## src/rtl/rb_on_g_interp_if.sv

```systemverilog
// Pixel stream bundle between the difference-sum stage and the R/B-at-G interpolator.
// Carries the per-pixel inputs and the reconstructed RGB outputs with markers.
interface rb_on_g_interp_if #(
   parameter int pixelBitWidth = 12
);
   logic                       in_valid;
   logic                       in_sof;
   logic [pixelBitWidth-1:0]   g_c;
   logic signed [pixelBitWidth+1:0] gr_h;
   logic signed [pixelBitWidth+1:0] gr_v;
   logic signed [pixelBitWidth+1:0] gb_h;
   logic signed [pixelBitWidth+1:0] gb_v;
   logic                       out_valid;
   logic                       out_is_g;
   logic [pixelBitWidth-1:0]   r_out;
   logic [pixelBitWidth-1:0]   g_out;
   logic [pixelBitWidth-1:0]   b_out;
   logic                       out_sof;
   logic                       out_eol;

   modport master (
      output in_valid, in_sof, g_c, gr_h, gr_v, gb_h, gb_v,
      input  out_valid, out_is_g, r_out, g_out, b_out, out_sof, out_eol
   );

   modport slave (
      input  in_valid, in_sof, g_c, gr_h, gr_v, gb_h, gb_v,
      output out_valid, out_is_g, r_out, g_out, b_out, out_sof, out_eol
   );
endinterface

```

## src/rtl/rb_on_g_interp.sv

```systemverilog
// Reconstructs missing red and blue at green Bayer sites as G - diff/2.
// Two registered stages: site decode + subtract, then clamp to pixel range.
module rb_on_g_interp #(
   parameter int pixelBitWidth = 12,
   parameter int IMG_WIDTH     = 640,
   parameter int IMG_HEIGHT    = 480,
   parameter int CFA_PATTERN   = 0
) (
   input logic             clk,
   input logic             rst,
   rb_on_g_interp_if.slave bus
);
   localparam int PW = pixelBitWidth;
   localparam int DW = PW + 2;
   localparam int AW = PW + 3;
   localparam int CW = (IMG_WIDTH > 1) ? $clog2(IMG_WIDTH) : 1;
   localparam int RW = (IMG_HEIGHT > 1) ? $clog2(IMG_HEIGHT) : 1;
   localparam logic [CW-1:0] COL_LAST = CW'(IMG_WIDTH - 1);
   localparam logic [RW-1:0] ROW_LAST = RW'(IMG_HEIGHT - 1);
   localparam logic [1:0]    CFA      = 2'(CFA_PATTERN);
   localparam bit            RED_PH1  = (CFA_PATTERN < 2);

   logic [CW-1:0] col, pcol, ncol;
   logic [RW-1:0] row, prow, nrow;
   logic [1:0]    ph;
   logic          is_g, red_row;
   logic signed [DW-1:0] dr, db, hr, hb;
   logic signed [AW-1:0] g_x, r_raw, b_raw;

   logic                 v1, sof1, eol1, isg1;
   logic [PW-1:0]        g1;
   logic signed [AW-1:0] r1, b1;

   function automatic logic [PW-1:0] clamp(input logic signed [AW-1:0] x);
      if (x[AW-1])
         clamp = '0;
      else if (|x[AW-2:PW])
         clamp = '1;
      else
         clamp = x[PW-1:0];
   endfunction

   // Position of the current pixel and of the one after it; sof restarts at (0,0).
   always_comb begin
      pcol = bus.in_sof ? '0 : col;
      prow = bus.in_sof ? '0 : row;
      ncol = pcol + 1'b1;
      nrow = prow;
      if (pcol == COL_LAST) begin
         ncol = '0;
         nrow = (prow == ROW_LAST) ? '0 : prow + 1'b1;
      end
   end

   // Site decode and half-difference subtraction for the current pixel.
   always_comb begin
      ph      = CFA ^ {prow[0], pcol[0]};
      is_g    = (ph == 2'd1) || (ph == 2'd2);
      red_row = RED_PH1 ? (ph == 2'd1) : (ph == 2'd2);
      dr      = red_row ? bus.gr_h : bus.gr_v;
      db      = red_row ? bus.gb_v : bus.gb_h;
      hr      = dr >>> 1;
      hb      = db >>> 1;
      g_x     = $signed({3'b000, bus.g_c});
      r_raw   = g_x - {hr[DW-1], hr};
      b_raw   = g_x - {hb[DW-1], hb};
   end

   // Frame position counters advance once per accepted pixel.
   always_ff @(posedge clk or negedge rst) begin
      if (!rst) begin
         col <= '0;
         row <= '0;
      end else if (bus.in_valid) begin
         col <= ncol;
         row <= nrow;
      end
   end

   // Stage 1 captures unclamped results; data holds across invalid cycles.
   always_ff @(posedge clk or negedge rst) begin
      if (!rst) begin
         v1   <= 1'b0;
         sof1 <= 1'b0;
         eol1 <= 1'b0;
         isg1 <= 1'b0;
         g1   <= '0;
         r1   <= '0;
         b1   <= '0;
      end else begin
         v1 <= bus.in_valid;
         if (bus.in_valid) begin
            sof1 <= (pcol == '0) && (prow == '0);
            eol1 <= (pcol == COL_LAST);
            isg1 <= is_g;
            g1   <= bus.g_c;
            r1   <= r_raw;
            b1   <= b_raw;
         end
      end
   end

   // Stage 2 clamps to pixel range and zeroes R/B at non-green sites.
   always_ff @(posedge clk or negedge rst) begin
      if (!rst) begin
         bus.out_valid <= 1'b0;
         bus.out_is_g  <= 1'b0;
         bus.r_out     <= '0;
         bus.g_out     <= '0;
         bus.b_out     <= '0;
         bus.out_sof   <= 1'b0;
         bus.out_eol   <= 1'b0;
      end else begin
         bus.out_valid <= v1;
         if (v1) begin
            bus.out_is_g <= isg1;
            bus.r_out    <= isg1 ? clamp(r1) : '0;
            bus.b_out    <= isg1 ? clamp(b1) : '0;
            bus.g_out    <= g1;
            bus.out_sof  <= sof1;
            bus.out_eol  <= eol1;
         end
      end
   end
endmodule

```

## src/flat_wrapper.sv

```systemverilog
// flat-port wrapper written by rule: the top's interface ports become plain ports
module rb_on_g_interp_flat 
#(
   parameter int pixelBitWidth = 12,
   parameter int IMG_WIDTH     = 640,
   parameter int IMG_HEIGHT    = 480,
   parameter int CFA_PATTERN   = 0
)
  (clk, rst, bus_in_valid, bus_in_sof, bus_g_c, bus_gr_h, bus_gr_v, bus_gb_h, bus_gb_v, bus_out_valid, bus_out_is_g, bus_r_out, bus_g_out, bus_b_out, bus_out_sof, bus_out_eol);
  rb_on_g_interp_if #(.pixelBitWidth(pixelBitWidth)) bus_i ();
  input logic clk;
  input logic rst;
  input wire logic [$bits(bus_i.in_valid)-1:0] bus_in_valid;
  input wire logic [$bits(bus_i.in_sof)-1:0] bus_in_sof;
  input wire logic [$bits(bus_i.g_c)-1:0] bus_g_c;
  input wire logic [$bits(bus_i.gr_h)-1:0] bus_gr_h;
  input wire logic [$bits(bus_i.gr_v)-1:0] bus_gr_v;
  input wire logic [$bits(bus_i.gb_h)-1:0] bus_gb_h;
  input wire logic [$bits(bus_i.gb_v)-1:0] bus_gb_v;
  output wire logic [$bits(bus_i.out_valid)-1:0] bus_out_valid;
  output wire logic [$bits(bus_i.out_is_g)-1:0] bus_out_is_g;
  output wire logic [$bits(bus_i.r_out)-1:0] bus_r_out;
  output wire logic [$bits(bus_i.g_out)-1:0] bus_g_out;
  output wire logic [$bits(bus_i.b_out)-1:0] bus_b_out;
  output wire logic [$bits(bus_i.out_sof)-1:0] bus_out_sof;
  output wire logic [$bits(bus_i.out_eol)-1:0] bus_out_eol;
  assign bus_i.in_valid = bus_in_valid;
  assign bus_i.in_sof = bus_in_sof;
  assign bus_i.g_c = bus_g_c;
  assign bus_i.gr_h = bus_gr_h;
  assign bus_i.gr_v = bus_gr_v;
  assign bus_i.gb_h = bus_gb_h;
  assign bus_i.gb_v = bus_gb_v;
  assign bus_out_valid = bus_i.out_valid;
  assign bus_out_is_g = bus_i.out_is_g;
  assign bus_r_out = bus_i.r_out;
  assign bus_g_out = bus_i.g_out;
  assign bus_b_out = bus_i.b_out;
  assign bus_out_sof = bus_i.out_sof;
  assign bus_out_eol = bus_i.out_eol;
  rb_on_g_interp #(.pixelBitWidth(pixelBitWidth), .IMG_WIDTH(IMG_WIDTH), .IMG_HEIGHT(IMG_HEIGHT), .CFA_PATTERN(CFA_PATTERN)) u_core (.clk(clk), .rst(rst), .bus(bus_i));
endmodule
```

## config.mk

```make
export PLATFORM = asap7
export DESIGN_NAME = rb_on_g_interp_flat
export DESIGN_NICKNAME = d
export VERILOG_FILES = /design/src/rtl/rb_on_g_interp_if.sv /design/src/rtl/rb_on_g_interp.sv /design/src/flat_wrapper.sv
export SDC_FILE = /design/constraint.sdc
export NUM_CORES = 1
export LEC_CHECK = 0
export ABC_CLOCK_PERIOD_IN_PS = 2000
export BUFFER_PORTS_ARGS = -buffer_cell BUFx2_ASAP7_75t_R
export CAP_MARGIN = 25
export CORE_ASPECT_RATIO = 1.25
export CORE_MARGIN = 0.75
export CORE_UTILIZATION = 40
export CORNER = WC
export DETAILED_ROUTE_END_ITERATION = 8
export PLACE_DENSITY_LB_ADDON = 0.05
export SETUP_SLACK_MARGIN = 40.0
export SLEW_MARGIN = 30
export SYNTH_ARGS = -nofsm -noshare
export SYNTH_HDL_FRONTEND = slang
export SYNTH_SLANG_ARGS = --single-unit
```

## constraint.sdc

```tcl
# times in ps, capacitances in fF
create_clock -name clk -period 2000 [get_ports clk]
set_input_delay 400 -clock clk [delete_from_list [all_inputs] [get_ports clk]]
set_output_delay 400 -clock clk [all_outputs]
set_load 3 [all_outputs]
```

==> flow_metrics.tcl, run 1 <==
set metrics [dict create \
    fin_ws_ps 875 \
    setup_violations 0 \
    p_comb_share_pct 40.9 \
    p_sw_w 0.0000515 \
    ioPinCount 112 \
    start_kind "input pin" \
    num-nets-final 1022 \
    post-place-ws_ps 768 \
    wl_um 2370 \
    drc_errors 0 \
    cts_resized 0 \
    r2r_slack_ps 1176 \
    postSynthAreaPerCell_um2 0.139 \
    final_cell_area_um2 122 \
    use_m2_pct 20.1 \
    async_flop_share_pct 100 \
    vias 7590 \
    first_pass_iters 4 \
    netlist_instances 753 \
    crit_family "simple AND/OR/NAND/NOR gates" \
    crit_required_ps 2073 \
    multi_input_area_um2 57.6 \
    status "finished clean" \
    yosys.area.top_type_share_pct 37.2 \
    synth_warnings 1 \
    cts_max_level 3 \
    seq_area_frac_synth_pct 37.2 \
    crit_type "input pin to flop" \
    ys_types 45 \
    use_m3_pct 19.4 \
    dieWidth_um 16.0 \
    placed_cell_area_um2 117 \
    root_buffer "BUFx4" \
    syn_to_final_growth_pct 16.1 \
    cellLeakagePower_nw 1110 \
    use_m4_pct 1.93 \
    yosysTopAreaCell "DFFASRHQNx1" \
    finalCritPeriodShare_pct 56.3 \
    hpwl_um 1840 \
    rows 66 \
    placed_cells 1055 \
    hold_class "flop to flop" \
    first_iter_violations 115 \
    fillCellCount 1380 \
    final_core_util_pct 47.2 \
    maxSlewHeadroom_pct 34.5 \
    period_needed_ps 1125 \
    grt.total_usage_pct 9.05 \
    fmax_mhz 889 \
    drive_gt1_share_pct 33.4 \
    p_seq_share_pct 38.9 \
    grt_pass1_wl_um 3640 \
    numCtsBuffers 9 \
    grt-busiest-layer "M2" \
    placement.io_buffers 107 \
    final_cells 1085 \
    worst_path_max_delay_cell "AND3x1" \
    die_h_um 19.6 \
    finalHoldViolCount 0 \
    r2r-start "u_core.col[0]$_DFFE_PN0P_" \
    clkTransAtPathRegs_ps 48 \
    grt_max_degree 62 \
    rr_endpoint "u_core.b1[8]$_DFFE_PN0P_" \
    ir_drop_uv 450 \
    cts_setup_buffers 0 \
    grt_pass1_vias 6970 \
    min-delay-start "u_core.eol1$_DFFE_PN0P_" \
    path_cells "BUFx2 > INVx4 > AND3x1 > AND2x2 > AO21x1 > FAx1 > OR5x1 > OA211x2 > OA31x2 > AO31x2 > AO21x1 > XOR2x2 > OA21x2" \
    routed_via_density 7.00 \
    hold_path_depth 1 \
    r2r_cells 12 \
    syn-cell-area_um2 105 \
    cellInternalPower_w 0.0000840 \
    worstPathMaxFanout 30 \
    dieArea_um2 313 \
    core_area_um2 258 \
    end_kind "flop" \
    grt_overflow_total 0 \
    yosys-top-cells-area "DFFASRHQNx1 (37%), AO21x1 (7.8%), OA21x2 (4.7%)" \
    clkPwrFrac_pct 20.1 \
    wl_per_cell_um 2.18 \
    path_buf_inv 2 \
    start_util_pct 40.7 \
    insertion_delay_ps 100 \
    antenna_left 0 \
    arrival_ps 1198 \
    ys_ff_latch 103 \
    finClkSkew_ps 8.71 \
    synth_flop_cell "DFFASRHQNx1" \
    cts_buffer_depth 2 \
    ff_latch_area_um2 39.0 \
    slew_violations 0 \
    maxCapViolations 0 \
    rsz0062_at_grt "no" \
    cts_tree "done" \
    gp_congestion 0.578 \
    diodes 0 \
    cts_hold_buf 0 \
    hold-path-endpoint "u_core.eol1$_DFFE_PN0P_" \
    cellPowerDensity_nw_per_um2 1120 \
    setup_tns_ps 0 \
    yosysMostFrequentCell "DFFASRHQNx1" \
    cpMostUsedCell "AO21x1" \
    ys_top_cells_by_count "DFFASRHQNx1 (103), AO21x1 (93), INVx1 (89), OA21x2 (48), NAND2x1 (45)" \
    cpPeakStageDelay_ps 122 \
    sw_frac_of_total_pct 37.7 \
    worst_slew_pin_slew_ps 210 \
    numClockSinks 103 \
]
-- state kept, by name (all words and copies together) (netlist names) --
signal and cells:
u_core.r1 14, u_core.eol1 1, u_core.bus.g_out 12, u_core.bus.r_out 12
u_core.bus.out_valid 1, u_core.b1 14, u_core.bus.out_eol 1, u_core.g1 12
u_core.sof1 1, u_core.isg1 1, u_core.row 9, u_core.bus.b_out 12
u_core.bus.out_sof 1, u_core.bus.out_is_g 1, u_core.col 10, u_core.v1 1
-- worst max-delay path by stage --
stage / cells after the start / slack, ps / end / start
global placement: 13 / 775 / u_core.b1[8]$_DFFE_PN0P_ / bus_in_sof
floorplan: 15 / 966 / u_core.b1[8]$_DFFE_PN0P_ / bus_in_sof
global route: 13 / 863 / u_core.b1[8]$_DFFE_PN0P_ / bus_in_sof
finish: 13 / 875 / u_core.b1[8]$_DFFE_PN0P_ / bus_in_sof
detailed placement: 13 / 768 / u_core.b1[8]$_DFFE_PN0P_ / bus_in_sof
CTS: 13 / 880 / u_core.b1[8]$_DFFE_PN0P_ / bus_in_sof
-- area by class of cell --
cell class	instances	share of cell area [%]
Inverter	92	3.43
Clock buffer	11	1.07
Multi-Input combinational cell	512	47.3
Clock inverter	5	0.395
Tie cell	103	3.70
Sequential cell	103	32.1
Timing Repair Buffer	127	8.83
Tap cell	132	3.16
-- per-stage QoR --
stage / hold WS [ps] / power (W)
floorplan: 80.5 / 0.0000983
global placement: 86.7 / 0.000109
detailed placement: 85.7 / 0.000109
global route: 86.5 / 0.000142
finish: 87.5 / 0.000137
CTS: 84.8 / 0.000136
-- cells by family after synthesis --
group	count (synthesis)	synth area share [%]
AOI/OAI and AO/OA	241	26.8
xor gates and xnor gates	44	6.78
adders and majority gates	19	2.52
buffers and inverters	137	7.79
DFF	103	37.2
other	1	0.0417
and+or+nand+nor	208	18.9
-- cell usage in the layout (no fill, tap or decap), types with 8 or more instances in the layout --
| cell type | Yosys | layout |
|---|---|---|
| TIEHIx1 | 1 | 103 |
| OR4x1 | 8 | 8 |
| AND3x1 | 19 | 19 |
| AO21x1 | 93 | 93 |
| BUFx4 | 0 | 10 |
| AND4x1 | 27 | 27 |
| AND2x2 | 21 | 21 |
| OA211x2 | 9 | 9 |
| OR2x2 | 8 | 8 |
| DFFASRHQNx1 | 103 | 103 |
| AOI21x1 | 35 | 35 |
| NOR2x1 | 33 | 33 |
| OA31x2 | 9 | 9 |
| AOI211x1 | 9 | 9 |
| INVx1 | 89 | 87 |
| XOR2x2 | 11 | 11 |
| OAI21x1 | 10 | 10 |
| OA21x2 | 48 | 48 |
| MAJx2 | 17 | 17 |
| XNOR2x2 | 29 | 29 |
| BUFx2 | 31 | 110 |
| OR3x1 | 25 | 25 |
| NAND2x1 | 45 | 45 |
-- power by group through the flow --
stage	Sequential, W	Combinational (W)	Clock [W]
after global routing	0.0000538	0.0000587	0.0000295
after CTS	0.0000539	0.0000542	0.0000280
final	0.0000532	0.0000559	0.0000275
after global placement	0.0000550	0.0000536	0
after floorplan	0.0000525	0.0000458	0
after detailed placement	0.0000550	0.0000541	0
-- per-layer routing --
layer / wire length [µm] / share of wire [%]
M7: 0 / 0
M6: 0 / 0
M5: 71 / 3.0
M4: 154 / 6.5
M3: 1220 / 51
M2: 923 / 39
(Power assumes the default switching activity.)
==> run 2: changes to the inputs <==
--- a/config.mk
+++ b/config.mk
@@ -5,7 +5,7 @@
 export SDC_FILE = /design/constraint.sdc
 export NUM_CORES = 1
 export LEC_CHECK = 0
-export ABC_CLOCK_PERIOD_IN_PS = 2000
+export ABC_CLOCK_PERIOD_IN_PS = 1080
 export BUFFER_PORTS_ARGS = -buffer_cell BUFx2_ASAP7_75t_R
 export CAP_MARGIN = 25
 export CORE_ASPECT_RATIO = 1.25
==> constraint.sdc (replaced) <==
# times in ps, capacitances in fF
create_clock -name clk -period 1080 [get_ports clk]
set_input_delay 216 -clock clk [delete_from_list [all_inputs] [get_ports clk]]
set_output_delay 216 -clock clk [all_outputs]
set_load 3 [all_outputs]
==> run 2 against run 1 <==
Compared with the run above: utilization down 0.48 points; die area did not move; first-iteration DRC count rose by 22%; critical path type is now flop to flop; largest cell class unchanged; highest routed layer unchanged.
==> flow_metrics.tcl, run 2 (synthesis gave the netlist of run 1 again) <==
set metrics [dict create \
    grt.total_usage_pct 9.06 \
    root_buffer "BUFx4" \
    dieArea_um2 313 \
    worst_slew_pin_slew_ps 210 \
    crit_required_ps 1152 \
    finalCritPeriodShare_pct 73.6 \
    maxSlewHeadroom_pct 34.5 \
    first_pass_iters 4 \
    slew_violations 0 \
    cpMostUsedCell "AO21x1" \
    drive_gt1_share_pct 33.2 \
    first_iter_violations 140 \
    finClkSkew_ps 8.23 \
    top_regs "u_core.b1: 14 flops, u_core.r1: 14 flops" \
    status "finished clean" \
    cellLeakagePower_nw 1080 \
    cts_tree "done" \
    worstPathMaxFanout 12 \
    arrival_ps 867 \
    period_needed_ps 795 \
    fillCellCount 1427 \
    cts_hold_buf 0 \
    ff_latch_area_um2 39.0 \
    end_kind "flop" \
    antenna_left 0 \
    grt_overflow_total 0 \
    grt_pass1_vias 7091 \
    post-place-ws_ps 185 \
    syn_to_final_growth_pct 14.9 \
    hold_class "flop to flop" \
    rows 66 \
    mostFrequentLayoutCells "BUFx2 (116), DFFASRHQNx1 (103), TIEHIx1 (103)" \
    grt_pass1_wl_um 3630 \
    clkTransAtPathRegs_ps 46 \
    core_area_um2 258 \
    diodes 0 \
    gp_congestion 0.623 \
    hpwl_um 1850 \
    maxCapViolations 0 \
    path_cells "INVx2 > OR3x2 > AND3x1 > AO21x1 > FAx1 > INVx1 > NAND2x1 > OA211x2 > OA31x2 > AO31x2 > AO21x1 > XOR2x2 > OA21x2" \
    routed_via_density 7.01 \
    placement.io_buffers 107 \
    wl_per_cell_um 2.16 \
    cts_max_level 3 \
    cellPowerDensity_nw_per_um2 2060 \
    layout_commonest_cell "BUFx2" \
    start_kind "flop" \
    crit_type "flop to flop" \
    start_util_pct 40.7 \
    setup_tns_ps 0 \
    worst_path_max_delay_cell "DFFASRHQNx1" \
    cpPeakStageDelay_ps 157 \
    dieWidth_um 16.0 \
    numCtsBuffers 9 \
    wl_um 2340 \
    drc_errors 0 \
    cts_setup_buffers 0 \
    rsz0062_at_grt "no" \
    fin_ws_ps 285 \
    die_h_um 19.6 \
    setup_violations 0 \
    multi_input_area_um2 57.6 \
    num-nets-final 1019 \
    cts_buffer_depth 2 \
    insertion_delay_ps 99 \
    fmax_mhz 1260 \
    numClockSinks 103 \
    vias 7584 \
    finalHoldViolCount 0 \
    ioPinCount 112 \
    r2r_slack_ps 285 \
    cts_resized 0 \
    ir_drop_uv 611 \
    grt_max_degree 45 \
]
-- run 2: cell types whose count changed in the layout (fill, tap and decap cells not counted), moves of 2 or more --
cell and change:
BUFx12f -3, INVx6 -2, BUFx3 +2, BUFx4f -2
BUFx6f -2, BUFx10 -2, BUFx2 +6
-- run 2: power breakdown --
group          switching, W  internal (W)
clock             0.0000287     0.0000195
sequential        0.0000123     0.0000861
combinational     0.0000514     0.0000491
-- run 2: final cells by class --
class	count	share of cell area [%]
sequential	103	32.4
multi-input combinational	512	47.8
clock buffer	14	1.23
timing repair buffer	124	7.99
clock inverter	2	0.145
tie	103	3.74
tap	132	3.19
inverter	92	3.46
-- run 2: layer usage --
layer  wire length (µm)  GRT usage, %
M3                 1190          19.0
M7                    0             0
M2                  913          20.1
M6                    0             0
M5                   88          2.73
M4                  150          2.17
-- run 2: worst paths after layout --
path,start,end,cells past startpoint
hold / removal,u_core.eol1$_DFFE_PN0P_,u_core.eol1$_DFFE_PN0P_,1
min in group asynchronous,rst,u_core.bus.b_out[5]$_DFFE_PN0P_,1
setup reg to reg,u_core.row[0]$_DFFE_PN0P_,u_core.b1[8]$_DFFE_PN0P_,13
hold reg to reg,u_core.eol1$_DFFE_PN0P_,u_core.eol1$_DFFE_PN0P_,1
max in group asynchronous,rst,u_core.g1[1]$_DFFE_PN0P_,3
setup / recovery,u_core.row[0]$_DFFE_PN0P_,u_core.b1[8]$_DFFE_PN0P_,13
-- run 2: through the flow --
| stage | cells | utilization [%] | power [W] | instance area, µm² | hold slack, ps |
|---|---|---|---|---|---|
| finish | 1082 | 46.7 | 0.000248 | 120 | 84.7 |
| global route | 1082 | 46.7 | 0.000258 | 120 | 87.4 |
| CTS | 1076 | 46.5 | 0.000249 | 120 | 85.0 |
| detailed placement | 1060 | 45.9 | 0.000202 | 118 | 85.7 |
| global placement | 1058 | 45.6 | 0.000200 | 118 | 84.4 |
| floorplan | 855 | - | 0.000181 | 109 | 80.5 |
-- run 2: worst max-delay path: cells and delay by family (launching register included) --
family          cells  cell delay (ps)
xor+xnor            1               43
flops               1              157
compound gates      6              251
fa+ha+maj           1               58
simple gates        3              142
buf+inv             2              113
==> run 3: changes to the inputs <==
--- a/config.mk
+++ b/config.mk
@@ -5,7 +5,8 @@
 export SDC_FILE = /design/constraint.sdc
 export NUM_CORES = 1
 export LEC_CHECK = 0
-export ABC_CLOCK_PERIOD_IN_PS = 1080
+export ABC_AREA = 1
+export ABC_CLOCK_PERIOD_IN_PS = 700
 export BUFFER_PORTS_ARGS = -buffer_cell BUFx2_ASAP7_75t_R
 export CAP_MARGIN = 25
 export CORE_ASPECT_RATIO = 1.25
==> constraint.sdc (replaced) <==
# times in ps, capacitances in fF
create_clock -name clk -period 700 [get_ports clk]
set_input_delay 140 -clock clk [delete_from_list [all_inputs] [get_ports clk]]
set_output_delay 140 -clock clk [all_outputs]
set_load 3 [all_outputs]
==> run 3 against run 2 <==
Compared with the run above: critical path depth did not move; flip-flop and latch count did not move; clock-buffer cell count fell by 2; maximum frequency rose by 28%; clock power rose by 50%; critical path type unchanged.
==> flow_metrics.tcl, run 3 <==
set metrics [dict create \
    grt_pass1_wl_um 4000 \
    ys_top_cells_by_count "INVx1 (156), NOR2x1 (113), AOI21x1 (109), DFFASRHQNx1 (103), NAND2x1 (81)" \
    crit_end "u_core.r1[7]$_DFFE_PN0P_" \
    cts_tree "done" \
    cellPowerDensity_nw_per_um2 2650 \
    drc_errors 0 \
    layout_commonest_cell "INVx1" \
    first_pass_iters 4 \
    finClkSkew_ps 8.69 \
    grt_pass1_vias 7695 \
    period_needed_ps 621 \
    maxSlewHeadroom_pct 35.1 \
    rsz0062_at_grt "no" \
    start_util_pct 40.7 \
    wl_m3_um 1280 \
    grt_max_degree 67 \
    status "finished clean" \
    numClockSinks 103 \
    ys_ff_latch 103 \
    vias 8405 \
    dieArea_um2 357 \
    drive_gt1_share_pct 21.4 \
    antenna_left 0 \
    syn_to_final_growth_pct 13.3 \
    gp_congestion 0.568 \
    cts_max_level 3 \
    ys_types 39 \
    wl_um 2550 \
    synth_warnings 1 \
    yosys.area.top_type_share_pct 32.3 \
    setup_violations 0 \
    clkTransAtPathRegs_ps 48 \
    seq_area_frac_synth_pct 32.3 \
    start_kind "flop" \
    num-nets-final 1223 \
    hpwl_um 2050 \
    die_h_um 20.9 \
    finalCritPeriodShare_pct 88.7 \
    diodes 0 \
    first_iter_violations 172 \
    fin_total_pwr_w 0.000364 \
    placement.io_buffers 107 \
    hold_class "input pin to asynchronous set/reset pin" \
    fillCellCount 1681 \
    crit_type "flop to flop" \
    cts_hold_buf 0 \
    mostFrequentLayoutCells "INVx1 (154), BUFx2 (129), NOR2x1 (113)" \
    worst_slew_pin_slew_ps 208 \
    fmax_mhz 1610 \
    core_area_um2 297 \
    grt.total_usage_pct 8.98 \
    cts_buffer_depth 2 \
    wl_per_cell_um 1.97 \
    synth_flop_cell "DFFASRHQNx1" \
    finalHoldViolCount 0 \
    ir_drop_uv 1140 \
    setup_tns_ps 0 \
    routed_via_density 6.50 \
    maxCapViolations 0 \
    top_regs "u_core.b1: 14 flops, u_core.r1: 14 flops" \
    placed_cell_area_um2 133 \
    final_core_util_pct 46.1 \
    yosysTopAreaCell "DFFASRHQNx1" \
    yosys-top-cells-area "DFFASRHQNx1 (32%), AOI21x1 (11%), NOR2x1 (8.2%)" \
    rr_endpoint "u_core.r1[7]$_DFFE_PN0P_" \
    rows 71 \
    root_buffer "BUFx4" \
    cellLeakagePower_nw 1240 \
    insertion_delay_ps 100 \
    r2r_cells 13 \
    postSynthAreaPerCell_um2 0.126 \
    m4WireLength_um 128 \
    async_flop_share_pct 100 \
    r2r_slack_ps 79 \
    dieWidth_um 17.1 \
    wl_m2_um 1080 \
    final_cell_area_um2 137 \
    cts_setup_buffers 0 \
    cts_resized 0 \
    r2r-start "u_core.col[0]$_DFFE_PN0P_" \
    grt_overflow_total 0 \
    syn-cell-area_um2 121 \
    critPathLaunch "u_core.col[0]$_DFFE_PN0P_" \
    slew_violations 0 \
    numCtsBuffers 9 \
    worstPathMaxFanout 14 \
    end_kind "flop" \
    crit_required_ps 773 \
    netlist_instances 961 \
    ioPinCount 112 \
    arrival_ps 694 \
    yosysMostFrequentCell "INVx1" \
]
-- run 3: changes by cell type after synthesis, sizes merged, moves of 29 or more --
cell	delta
AO21	-31
NAND3	+53
NAND2	+39
OA21	-29
INV	+68
NOR2	+84
AOI21	+74
XNOR2	-30
OAI21	+54
BUF	+31
-- run 3: worst min path at each step --
stage,startpoint,endpoint,slack (ps),cells after the start
floorplan,u_core.r1[0]$_DFFE_PN0P_,u_core.r1[0]$_DFFE_PN0P_,80,1
global placement,u_core.r1[0]$_DFFE_PN0P_,u_core.r1[0]$_DFFE_PN0P_,84,1
detailed placement,u_core.b1[0]$_DFFE_PN0P_,u_core.b1[0]$_DFFE_PN0P_,85,1
CTS,rst,u_core.bus.b_out[4]$_DFFE_PN0P_,47,1
global route,rst,u_core.bus.b_out[5]$_DFFE_PN0P_,39,1
finish,rst,u_core.bus.b_out[5]$_DFFE_PN0P_,47,1
-- run 3: stage by stage --
| step | setup WS [ps] | instances | hold WS [ps] |
|---|---|---|---|
| 3_3_place_gp | 20.1 | 1263 | 83.6 |
| 5_1_grt | 50.7 | 1294 | 39.1 |
| 3_5_place_dp | 15.9 | 1265 | 85.3 |
| 2_1_floorplan | 66.4 | 1063 | 80.3 |
| 4_1_cts | 55.2 | 1279 | 47.4 |
| 6_report | 78.9 | 1294 | 47.4 |
-- run 3: worst max-delay path, stage by stage, from the launching register on --
cell         delay, ps
DFFASRHQNx1        113
BUFx2               47
INVx1               24
NAND2x2             46
BUFx6f              53
OAI21x1             33
AOI21x1             35
NOR2x1              36
NAND2x1             40
NOR2x1              37
NAND2x1             33
NAND2x1             20
XOR2x2              50
AO21x1              26
-- run 3: area by class of cell --
cell class	instances	area (µm²)	area share (%)
Multi-Input combinational cell	621	68.0	49.6
Sequential cell	103	39.0	28.5
Timing Repair Buffer	151	12.8	9.35
Inverter	160	7.09	5.17
Tie cell	103	4.51	3.29
Tap cell	142	4.14	3.02
Clock buffer	12	1.27	0.926
Clock inverter	2	0.204	0.149
-- run 3: cell families after synthesis --
logic type | Yosys count | synth area share (%)
compound gates | 285 | 26.0
xor+xnor | 22 | 2.93
simple gates | 310 | 26.8
fa+ha+maj | 4 | 0.555
other cells | 1 | 0.0362
buf+inv | 236 | 11.5
flops | 103 | 32.3
-- run 3: metal layers --
metal	GRT usage (%)	vias to the layer above	share of wire [%]
M7	0	-	0
M5	2.27	0	2.5
M3	18.1	295	50
M6	0	0	0
M4	1.54	61	5.0
M1	-	3356	-
M2	22.0	4693	42
-- run 3: power breakdown --
part / total [W] / internal [W] / switching [W] / leakage (nW)
Combinational: 0.000155 / 0.0000635 / 0.0000903 / 989
Sequential: 0.000137 / 0.000123 / 0.0000134 / 227
Clock: 0.0000722 / 0.0000265 / 0.0000456 / 24.5
Total: 0.000364 / 0.000213 / 0.000149 / 1240
